`config.mk`:
```
export PLATFORM = asap7
export DESIGN_NAME = mem_port_arbiter
export DESIGN_NICKNAME = d
export VERILOG_FILES = /design/src/rtl/mem_port_arbiter.sv
export SDC_FILE = /design/constraint.sdc
export NUM_CORES = 1
export LEC_CHECK = 0
export ABC_CLOCK_PERIOD_IN_PS = 385
export BUFFER_PORTS_ARGS = -buffer_cell BUFx2_ASAP7_75t_R
export CORE_MARGIN = 1.5
export CORE_UTILIZATION = 36
export CORNER = WC
export CTS_BUF_LIST = BUFx8_ASAP7_75t_R
export DETAILED_ROUTE_END_ITERATION = 8
export PLACE_DENSITY = 0.81
export SETUP_SLACK_MARGIN = 2.0
export SYNTH_ARGS = -nofsm -noshare
export SYNTH_HDL_FRONTEND = slang
export SYNTH_SLANG_ARGS = --single-unit
```
`constraint.sdc`:
```
# times in ps, capacitances in fF
create_clock -name clk -period 385 [get_ports clk]
set_input_delay 77 -clock clk [delete_from_list [all_inputs] [get_ports clk]]
set_output_delay 77 -clock clk [all_outputs]
set_load 1 [all_outputs]
```
`src/rtl/mem_port_arbiter.sv`:
```
// N-port round-robin memory arbiter with grant lock under back-pressure and
// an in-order grant-ID FIFO that routes responses back to their requesters.
module mem_port_arbiter #(
    parameter int NUM_PORTS       = 2,
    parameter int ADDR_W          = 32,
    parameter int DATA_W          = 32,
    parameter int MAX_OUTSTANDING = 4
) (
    input  logic                                   clk,
    input  logic                                   reset,
    input  logic [NUM_PORTS-1:0]                   req_valid,
    output logic [NUM_PORTS-1:0]                   req_ready,
    input  logic [NUM_PORTS*ADDR_W-1:0]            req_addr,
    input  logic [NUM_PORTS-1:0]                   req_we,
    input  logic [NUM_PORTS*DATA_W-1:0]            req_wdata,
    input  logic [NUM_PORTS*DATA_W/8-1:0]          req_wstrb,
    output logic [NUM_PORTS-1:0]                   resp_valid,
    output logic [DATA_W-1:0]                      resp_rdata,
    output logic                                   mem_req_valid,
    input  logic                                   mem_req_ready,
    output logic [ADDR_W-1:0]                      mem_addr,
    output logic                                   mem_we,
    output logic [DATA_W-1:0]                      mem_wdata,
    output logic [DATA_W/8-1:0]                    mem_wstrb,
    input  logic                                   mem_resp_valid,
    input  logic [DATA_W-1:0]                      mem_resp_rdata,
    output logic [$clog2(MAX_OUTSTANDING+1)-1:0]   outstanding,
    output logic                                   err_unexpected_resp
);

    localparam int ID_W   = (NUM_PORTS > 1) ? $clog2(NUM_PORTS) : 1;
    localparam int PTR_W  = (MAX_OUTSTANDING > 1) ? $clog2(MAX_OUTSTANDING) : 1;
    localparam int CNT_W  = $clog2(MAX_OUTSTANDING + 1);
    localparam int STRB_W = DATA_W / 8;

    logic [ID_W-1:0]  rr_ptr;
    logic             lock;
    logic [ID_W-1:0]  locked_id;
    logic [ID_W-1:0]  scan_sel;
    logic [ID_W-1:0]  sel;
    logic [ID_W-1:0]  id_fifo [MAX_OUTSTANDING];
    logic [PTR_W-1:0] rd_ptr;
    logic [PTR_W-1:0] wr_ptr;
    logic [ID_W-1:0]  head;
    logic             can_issue;
    logic             handshake;
    logic             pop;
    logic             fifo_empty;

    function automatic logic [PTR_W-1:0] ptr_inc(input logic [PTR_W-1:0] p);
        return (p == PTR_W'(MAX_OUTSTANDING - 1)) ? '0 : p + 1'b1;
    endfunction

    // Round-robin scan: first valid port at or after rr_ptr, wrapping.
    always_comb begin
        int unsigned idx;
        logic        found;
        idx      = 0;
        found    = 1'b0;
        scan_sel = rr_ptr;
        for (int unsigned k = 0; k < NUM_PORTS; k++) begin
            idx = 32'(rr_ptr) + k;
            if (idx >= NUM_PORTS) idx = idx - NUM_PORTS;
            if (!found && req_valid[ID_W'(idx)]) begin
                found    = 1'b1;
                scan_sel = ID_W'(idx);
            end
        end
    end

    assign sel        = lock ? locked_id : scan_sel;
    assign can_issue  = (outstanding < CNT_W'(MAX_OUTSTANDING));
    assign fifo_empty = (outstanding == '0);
    assign head       = id_fifo[rd_ptr];

    assign mem_req_valid = !reset && can_issue && req_valid[sel];
    assign handshake     = mem_req_valid && mem_req_ready;
    assign pop           = !reset && mem_resp_valid && !fifo_empty;
    assign resp_rdata    = reset ? '0 : mem_resp_rdata;

    always_comb begin
        mem_addr   = '0;
        mem_we     = 1'b0;
        mem_wdata  = '0;
        mem_wstrb  = '0;
        req_ready  = '0;
        resp_valid = '0;
        for (int unsigned i = 0; i < NUM_PORTS; i++) begin
            if (!reset && ID_W'(i) == sel) begin
                mem_addr     = req_addr[i*ADDR_W +: ADDR_W];
                mem_we       = req_we[i];
                mem_wdata    = req_wdata[i*DATA_W +: DATA_W];
                mem_wstrb    = req_wstrb[i*STRB_W +: STRB_W];
                req_ready[i] = can_issue && mem_req_ready;
            end
            if (pop && ID_W'(i) == head) resp_valid[i] = 1'b1;
        end
    end

    always_ff @(posedge clk or posedge reset) begin
        if (reset) begin
            rr_ptr              <= '0;
            lock                <= 1'b0;
            locked_id           <= '0;
            rd_ptr              <= '0;
            wr_ptr              <= '0;
            outstanding         <= '0;
            err_unexpected_resp <= 1'b0;
        end else begin
            if (handshake) begin
                rr_ptr <= (sel == ID_W'(NUM_PORTS - 1)) ? '0 : sel + 1'b1;
                lock   <= 1'b0;
                wr_ptr <= ptr_inc(wr_ptr);
            end else if (mem_req_valid) begin
                lock      <= 1'b1;
                locked_id <= sel;
            end
            if (pop) rd_ptr <= ptr_inc(rd_ptr);
            // Simultaneous push and pop leaves the in-flight count unchanged.
            if (handshake && !pop)
                outstanding <= outstanding + CNT_W'(1);
            else if (pop && !handshake)
                outstanding <= outstanding - CNT_W'(1);
            if (mem_resp_valid && fifo_empty) err_unexpected_resp <= 1'b1;
        end
    end

    always_ff @(posedge clk) begin
        if (handshake) id_fifo[wr_ptr] <= sel;
    end

endmodule
```
==> metrics.yaml, run 1 <==
synthesis:
  synth_cells: 358
  synthTopCellsByCount: "AND2x2, OA21x2, BUFx2"
  ys_seq_area_share_pct: 14.58
  ys_warn_count: 1
  synth_top_cell_area_share_pct: 41.58
  yosysUniqueCellTypes: 27
  async_flop_share_pct: 73.33
  yosysMostFrequentCell: "AND2x2"
  synth_ff_type: "DFFASRHQNx1"
  ys_seq_elements: 15
  syn_avg_cell_area_um2: 0.1023
  netlist_top_cells_area: "AND2x2, OA21x2, DFFASRHQNx1"
  synth_area_leader_cell: "AND2x2"
  syn_area_um2: 36.61
detailed_routing:
  vias: 4484
  ant_nets: 0
  dr.pass1.iters: 2
  drt_first_iter_violations: 122
  via_per_inst: 6.068
  wl_per_cell_um: 2.089
  routed_wl_um: 1544
  drcViolationCount: 0
power_and_ir_drop:
  powerDensity_nw_per_um2: 8716
  switching_share_pct: 35.31
  power_w: 0.0005529
  p_int_w: 0.0003568
  comb_power_share_pct: 80.0
  p_leak_nw: 929.1
  pwr-share-seq_pct: 13.8
  power_frac_clock_pct: 6.2
  ir_worst_vdd_uv: 4225
  power.net_switching_w: 0.0001952
worst_setup_path:
  crit_path_end: "mem_addr[19]"
  critPathLaunch: "lock"
  reg2reg_to: "outstanding[1]"
  crit_type: "register to output port"
  critical_path_required_ps: 308
  critical_path.max_fanout: 36
  r2r_cells: 8
  worstPathArrival_ps: 418
  crit_path_start_kind: "register"
  critPathCaptureType: "output port"
  r2r_start: "locked_id"
  r2r_slack_ps: -13
clock_network:
  numCtsBuffers: 3
  htree_num_levels: 1
  clock_sinks: 15
  clockBufferDepth: 2
  clockRootBuffer: "BUFx8"
  cts_tree: "built"
  clkSlewWorstSetupHoldPaths_ps: 20
  clk_latency_ps: 62
cells_and_area:
  area_delta_synth_final_pct: 73.28
  layout-drive-gt1-share_pct: 89.51
  nets: 844
  antenna_cells: 0
  fin_util_pct: 64.98
floorplanning:
  ios: 286
  die_area_um2: 171.2
  die_h_um: 13.08
  rows: 36
  coreArea_um2: 97.63
  die_w_um: 13.08
  start_util_pct: 37.50
placement:
  io_buffer_count: 285
  place_ws_ps: -48.28
  hpwl_um: 1350
  gp_congestion: 0.6243
timing:
  fin_ws_ps: -110.0
  skew_ps: 2.111
  slew_viol_final: 0
  tns_ps: -7639
  rsz0062_at_grt: "yes"
  setup_viol: 80
  tightest_slew_ps: 91.26
  fin_crit_ps: 495.0
  timing.slew.headroom_pct: 71.48
  period_share_pct: 128.6
  hold_viol: 0
  clock.fmax_mhz: 2020
global_routing:
  grt_pass1_wl_um: 2215
  grt.overflow.total: 0
  grt_max_degree: 38
  grt_pass1_vias: 4298
  track_usage_pct: 10.10
min_path:
  hold_class: "input pin to async pin"
job:
  cap_violations: 0
status:
  violations: "setup timing"
  status: "finished with violations"
-- repair_timing --
item,CTS,global route
pin swaps,2,1
hold buffers,0,0
gates resized for setup,11,28
setup buffers,4,4
setup endpoints to repair,76,85
cloned,0,2
-- logic make-up after synthesis --
group	synth area share, %
xor gates and xnor gates	3.106
buffers and inverters	8.284
DFF	14.58
and+or+nand+nor	48.59
AOI/OAI and AO/OA	25.33
other	0.1195
-- flip-flops by register name, summed over array words and instances, names as in the netlist --
signal               cells
err_unexpected_resp      1
id_fifo                  4
lock                     1
locked_id                1
outstanding              3
rd_ptr                   2
rr_ptr                   1
wr_ptr                   2
-- stage by stage --
step / hold slack, ps / cells / instance area [um2]
3_3_place_gp: 79.49 / 725 / 60.51
3_5_place_dp: 79.56 / 725 / 60.51
2_1_floorplan: 77.17 / 368 / 37.62
6_report: 24.20 / 739 / 63.44
5_1_grt: 23.86 / 739 / 63.44
4_1_cts: 24.16 / 733 / 61.76
-- metal layers --
layer	GRT usage, %	up-vias	wire length [um]
M1	-	1749	-
M7	0	-	0
M3	18.62	419	631
M2	19.79	2126	459
M5	6.861	2	203
M4	4.623	188	248
M6	0.1119	0	1
-- power by group through the flow --
stage | logic, W | registers (W) | clock network (W)
floorplan | 0.000308 | 0.0000768 | 0
global placement | 0.000395 | 0.0000772 | 0
detailed placement | 0.000400 | 0.0000776 | 0
CTS | 0.000413 | 0.0000764 | 0.0000344
global route | 0.000463 | 0.0000777 | 0.0000360
finish | 0.000442 | 0.0000765 | 0.0000341
-- cell usage in the layout (no fill, tap or decap), types with 2 or more instances in the layout --
cell type    instances
BUFx6f               7
OA21x2              74
BUFx2              294
NOR2x1               5
OR4x1                3
OA211x2              2
AND3x1               3
BUFx3               15
XNOR2x2              6
AND2x2             165
BUFx12f              4
INVx2                3
AND2x4              10
INVx1               13
BUFx8                3
DFFHQNx1             4
AND4x2               3
OR3x1                3
TIEHIx1             11
BUFx10               2
AO21x1               9
DFFASRHQNx1         11
NAND2x1              4
-- worst min-delay path by stage --
| stage | startpoint | end | slack, ps | cells after the start |
|---|---|---|---|---|
| after detailed placement | id_fifo[2] | id_fifo[2] | 80 | 1 |
| after global placement | id_fifo[2] | id_fifo[2] | 79 | 1 |
| after floorplan | id_fifo[2] | id_fifo[2] | 77 | 1 |
| final | reset | outstanding[1] | 24 | 2 |
| after global routing | reset | outstanding[1] | 24 | 2 |
| after CTS | reset | outstanding[1] | 24 | 2 |
-- critical path, stage by stage (launching register included) --
cell and delay (ps):
DFFASRHQNx1 94, INVx1 23, AND2x2 37, AO21x2 52
BUFx12f 40, AND2x2 37, OA21x2 35, BUFx2 31
-- layout make-up --
| type | instances | area, um2 |
|---|---|---|
| Fill cell | 542 | 34.19 |
| Multi-Input combinational cell | 298 | 28.82 |
| Timing Repair Buffer | 323 | 25.34 |
| Tie cell | 11 | 0.4811 |
| Clock inverter | 1 | 0.05832 |
| Sequential cell | 15 | 5.336 |
| Inverter | 16 | 0.7727 |
| Tap cell | 72 | 2.100 |
| Clock buffer | 3 | 0.5249 |
Power figures use the tool's default switching activity.
==> inputs of run 2 (changes only) <==
--- a/config.mk
+++ b/config.mk
@@ -6,7 +6,7 @@
 export NUM_CORES = 1
 export LEC_CHECK = 0
 export ABC_CLOCK_PERIOD_IN_PS = 385
-export BUFFER_PORTS_ARGS = -buffer_cell BUFx2_ASAP7_75t_R
+export BUFFER_PORTS_ARGS = -buffer_cell BUFx4_ASAP7_75t_R
 export CORE_MARGIN = 1.5
 export CORE_UTILIZATION = 36
 export CORNER = WC
==> run 2 against run 1 <==
The flow still finishes with violations (setup timing). Sequential power about the same. Critical path type unchanged. Non-clock buffer count decreased by 7. Combinational power increased by 6.8%. Final cell count decreased by 0.95%. Clock-buffer cell count unchanged.
==> metrics.yaml, run 2 (synthesis results as in run 1) <==
status:
  status: "finished with violations"
  violations: "setup timing"
cells_and_area:
  top_regs: "id_fifo x4, outstanding x3"
  multi_input_area_um2: 28.69
  largest_reg_flops: 4
  layout-drive-gt1-share_pct: 89.39
  final_cell_mix: "BUFx4, AND2x2, OA21x2"
  register_area_um2: 5.336
  final_common_cell: "BUFx4"
  area_delta_synth_final_pct: 92.55
  nets: 837
  antenna_cells: 0
  top_register: "id_fifo"
  fill_cells: 575
  fin_util_pct: 72.21
power_and_ir_drop:
  power_frac_clock_pct: 5.9
  comb_power_share_pct: 81.0
  ir_worst_vdd_uv: 2931
  p_int_w: 0.0003865
  p_leak_nw: 1158
  powerDensity_nw_per_um2: 8258
  power.net_switching_w: 0.0001945
  switching_share_pct: 33.41
  pwr-share-seq_pct: 13.1
job:
  cap_violations: 0
worst_setup_path:
  critPathCaptureType: "output port"
  r2r_slack_ps: -57
  critical_path.max_fanout: 34
  reg2reg_to: "outstanding[2]"
  r2r_cells: 10
  worstPathArrival_ps: 429
  r2r_start: "locked_id"
  crit_type: "register to output port"
  crit_path_start_kind: "register"
  critical_path_required_ps: 308
detailed_routing:
  ant_nets: 0
  drcViolationCount: 0
  wl_per_cell_um: 2.277
  routed_wl_um: 1667
  drt_first_iter_violations: 81
  vias: 4502
  via_per_inst: 6.150
  dr_wl_m3_um: 674
  m2Wirelength_um: 487
  wl_m4_um: 286
  dr.pass1.iters: 3
timing:
  period_share_pct: 131.5
  tns_ps: -8852
  slew_viol_final: 0
  fin_ws_ps: -121.4
  skew_ps: 2.514
  timing.slew.headroom_pct: 59.07
  rsz0062_at_grt: "yes"
  tightest_slew_ps: 131.0
  clock.fmax_mhz: 1975
  fin_crit_ps: 506.4
  hold_ws_ps: 61.51
  hold_viol: 0
  setup_viol: 86
floorplanning:
  die_area_um2: 171.2
  start_util_pct: 37.50
  die_h_um: 13.08
  rows: 36
  die_w_um: 13.08
  ios: 286
  coreArea_um2: 97.63
clock_network:
  htree_num_levels: 1
  clockBufferDepth: 2
  clockRootBuffer: "BUFx8"
  clk_latency_ps: 62
  clock_sinks: 15
  cts_tree: "built"
  clkSlewWorstSetupHoldPaths_ps: 19
  numCtsBuffers: 3
global_routing:
  grt_pass1_wl_um: 2370
  grt_max_degree: 68
  grt.overflow.total: 0
  grt_pass1_vias: 4205
  track_usage_pct: 11.18
placement:
  hpwl_um: 1455
  io_buffer_count: 285
  gp_congestion: 0.5851
min_path:
  hold_class: "input pin to async pin"
[run 2: final cells by class]
cell class,instances,share of cell area (%)
Timing Repair Buffer,316,46.14
Multi-Input combinational cell,298,40.70
Clock inverter,1,0.08273
Tap cell,72,2.978
Inverter,16,1.096
Sequential cell,15,7.570
Clock buffer,3,0.7446
Tie cell,11,0.6825
[run 2: layer usage]
metal,track usage (%),part of all wire (%),vias up
M6,0,0,0
M1,-,-,1735
M4,5.896,17,189
M5,7.273,13,0
M3,20.10,40,422
M2,22.12,29,2156
M7,0,0,-
[run 2: how the worst max path moves through the flow]
stage / from / cells after the start / to / slack [ps]
final: lock / 7 / mem_addr[4] / -121
after detailed placement: req_valid[1] / 8 / mem_addr[21] / -63
after global placement: req_valid[1] / 8 / mem_addr[2] / -61
after floorplan: lock / 7 / mem_addr[28] / -5
after global routing: lock / 7 / mem_addr[2] / -132
after CTS: lock / 7 / mem_addr[21] / -116
[run 2: repair_timing]
| action | 4_1_cts | 5_1_grt |
|---|---|---|
| endpoints found under the setup margin | 74 | 80 |
| setup buffers | 2 | 5 |
| pin swaps | 2 | 4 |
| resized for setup | 15 | 16 |
| hold buffers | 0 | 0 |
[run 2: stage by stage]
step	instance area [um2]	worst slack [ps]	total power, W	instances
after floorplan	37.62	-4.812	0.0003850	368
after global placement	68.32	-61.24	0.0005230	721
after detailed placement	68.32	-63.15	0.0005269	721
after CTS	69.58	-115.5	0.0005736	727
after global routing	70.49	-132.0	0.0006069	732
final	70.49	-121.4	0.0005822	732
[run 2: worst max-delay path, cell delays in order (launching register included)]
cell	delay [ps]
DFFASRHQNx1	92
INVx1	24
AND2x2	37
AO21x2	55
BUFx12f	42
AND2x2	36
OA21x2	35
BUFx4	41
[run 2: power by group through the flow]
stage | logic (W) | clock network [W] | registers (W)
finish | 0.000472 | 0.0000341 | 0.0000764
global route | 0.000493 | 0.0000354 | 0.0000783
CTS | 0.000463 | 0.0000342 | 0.0000765
detailed placement | 0.000450 | 0 | 0.0000773
global placement | 0.000446 | 0 | 0.0000770
floorplan | 0.000308 | 0 | 0.0000768
==> inputs of run 3 (changes only) <==
--- a/config.mk
+++ b/config.mk
@@ -11,6 +11,7 @@
 export CORE_UTILIZATION = 36
 export CORNER = WC
 export CTS_BUF_LIST = BUFx8_ASAP7_75t_R
+export CTS_CLUSTER_DIAMETER = 50
 export DETAILED_ROUTE_END_ITERATION = 8
 export PLACE_DENSITY = 0.81
 export SETUP_SLACK_MARGIN = 2.0
==> constraint.sdc (replaced) <==
# times in ps, capacitances in fF
create_clock -name clk -period 385 [get_ports clk]
set_input_delay 57.75 -clock clk [delete_from_list [all_inputs] [get_ports clk]]
set_output_delay 57.75 -clock clk [all_outputs]
set_load 1 [all_outputs]
==> run 3 against run 2 <==
The flow still finishes with violations (setup timing). Wire length up 2.9%. Combinational power increased by 10%. Highest routed layer unchanged. Power is 8.6% higher. Flip-flop and latch count is the same. Critical path type unchanged. Critical path depth stayed put.
==> metrics.yaml, run 3 (synthesis results as in run 1) <==
timing:
  rsz0062_at_grt: "yes"
  tightest_slew_ps: 160.6
  fin_crit_ps: 484.1
  slew_viol_final: 0
  tns_ps: -6686
  timing.slew.headroom_pct: 49.81
  fin_ws_ps: -99.07
  hold_viol: 0
  clock.fmax_mhz: 2066
  period_share_pct: 125.7
  setup_viol: 74
  skew_ps: 1.774
power_and_ir_drop:
  power.net_switching_w: 0.0002089
  p_int_w: 0.0004219
  power_w: 0.0006320
  power_frac_clock_pct: 5.5
  powerDensity_nw_per_um2: 8704
  p_leak_nw: 1206
  comb_power_share_pct: 82.3
  pwr-share-seq_pct: 12.2
  ir_worst_vdd_uv: 3061
  switching_share_pct: 33.05
detailed_routing:
  ant_nets: 0
  drt_first_iter_violations: 93
  via_per_inst: 6.103
  routed_wl_um: 1715
  wl_per_cell_um: 2.299
  vias: 4553
  drcViolationCount: 0
  dr.pass1.iters: 3
floorplanning:
  start_util_pct: 37.50
  coreArea_um2: 97.63
  ios: 286
  die_area_um2: 171.2
  rows: 36
  die_w_um: 13.08
  die_h_um: 13.08
worst_setup_path:
  crit_path_start_kind: "register"
  critPathCaptureType: "output port"
  critical_path_required_ps: 327
  path_buf_inv: 3
  cpPeakStageDelay_ps: 93
  crit_type: "register to output port"
  cpMaxStageDelayCell: "DFFASRHQNx1"
  cpMostUsedCell: "AND2x2"
  worstPathArrival_ps: 426
  crit_family: "buffers and inverters"
  worstPathCellList: "INVx1 -> AND2x2 -> AO21x2 -> BUFx6f -> AND2x2 -> OA21x2 -> BUFx4"
  critical_path.max_fanout: 19
cells_and_area:
  antenna_cells: 0
  fill_cells: 545
  final_common_cell: "BUFx4"
  nets: 851
  area_delta_synth_final_pct: 98.33
  layout-drive-gt1-share_pct: 89.76
  largest_reg_flops: 4
  top_register: "id_fifo"
  top_regs: "id_fifo x4, outstanding x3"
  final_cell_mix: "BUFx4, AND2x2, OA21x2"
placement:
  hpwl_um: 1439
  io_buffer_count: 285
  gp_congestion: 0.6289
clock_network:
  clk_latency_ps: 62
  clkSlewWorstSetupHoldPaths_ps: 21
  cts_tree: "built"
  numCtsBuffers: 3
  clock_sinks: 15
  clockRootBuffer: "BUFx8"
  clockBufferDepth: 2
  htree_num_levels: 1
min_path:
  hold_class: "input pin to register"
global_routing:
  grt_pass1_wl_um: 2437
  grt.overflow.total: 0
  track_usage_pct: 11.43
  grt_max_degree: 72
  grt_pass1_vias: 4257
status:
  status: "finished with violations"
  violations: "setup timing"
job:
  cap_violations: 0
==> run 3: cell count changes in the layout (fill, tap and decap cells not counted), sizes merged <==
| cell | delta |
|---|---|
| BUF | +14 |
==> run 3: worst register-to-register path, delay by kind of cell (launching register included) <==
family	cells	stage delay (ps)
AOI/OAI and AO/OA	1	55
buffers and inverters	3	100
DFF	1	93
and+or+nand+nor	3	119
==> run 3: path summary, 6_finish.rpt <==
kind	startpoint	end	slack (ps)	cells past startpoint
worst max-delay path	lock	mem_addr[10]	-99	7
worst min-delay path	mem_resp_valid	err_unexpected_resp	40	2
worst max register to register	lock	id_fifo[1]	-0.4	7
worst min register to register	id_fifo[2]	id_fifo[2]	81	1
max in group asynchronous	reset	rd_ptr[1]	297	3
min in group asynchronous	reset	wr_ptr[0]	52	3
==> run 3: power groups by stage <==
stage               Combinational [W]  Sequential (W)  Clock [W]
global route                 0.000543       0.0000783  0.0000362
floorplan                    0.000292       0.0000768          0
detailed placement           0.000451       0.0000780          0
finish                       0.000520       0.0000768  0.0000348
CTS                          0.000504       0.0000768  0.0000347
global placement             0.000447       0.0000772          0
==> run 3: routing by layer <==
layer | global-route usage, % | vias up | wire length (um)
M1 | - | 1763 | -
M2 | 22.35 | 2179 | 510
M3 | 21.55 | 433 | 714
M4 | 6.297 | 178 | 303
M5 | 6.158 | 0 | 188
M6 | 0 | 0 | 0
M7 | 0 | - | 0
==> run 3: cell type report <==
type	count	area, um2	area share, %
timing repair buffer	330	34.69	47.77
multi-input combinational	298	28.65	39.46
sequential	15	5.336	7.349
tap	72	2.100	2.892
inverter	16	0.7727	1.064
clock buffer	3	0.5249	0.7229
tie	11	0.4811	0.6627
clock inverter	1	0.05832	0.08032
==> run 3: stage by stage <==
step	cell area (um2)	hold slack [ps]	setup WS [ps]	utilization, %	std cells
3_5_place_dp	68.12	80.47	-43.02	69.77	719
4_1_cts	71.12	40.79	-96.57	72.85	736
6_report	72.61	40.48	-99.07	74.37	746
3_3_place_gp	68.12	80.09	-40.10	69.77	719
2_1_floorplan	37.05	68.36	6.108	-	368
5_1_grt	72.61	39.37	-107.0	74.37	746
==> run 3: repair_timing <==
| item | in CTS | in global routing |
|---|---|---|
| setup buffers | 9 | 9 |
| gates resized for setup | 38 | 22 |
| setup endpoints to repair | 74 | 77 |
| gates cloned | 4 | 1 |
| hold buffers | 0 | 0 |
| pin swaps | 7 | 6 |
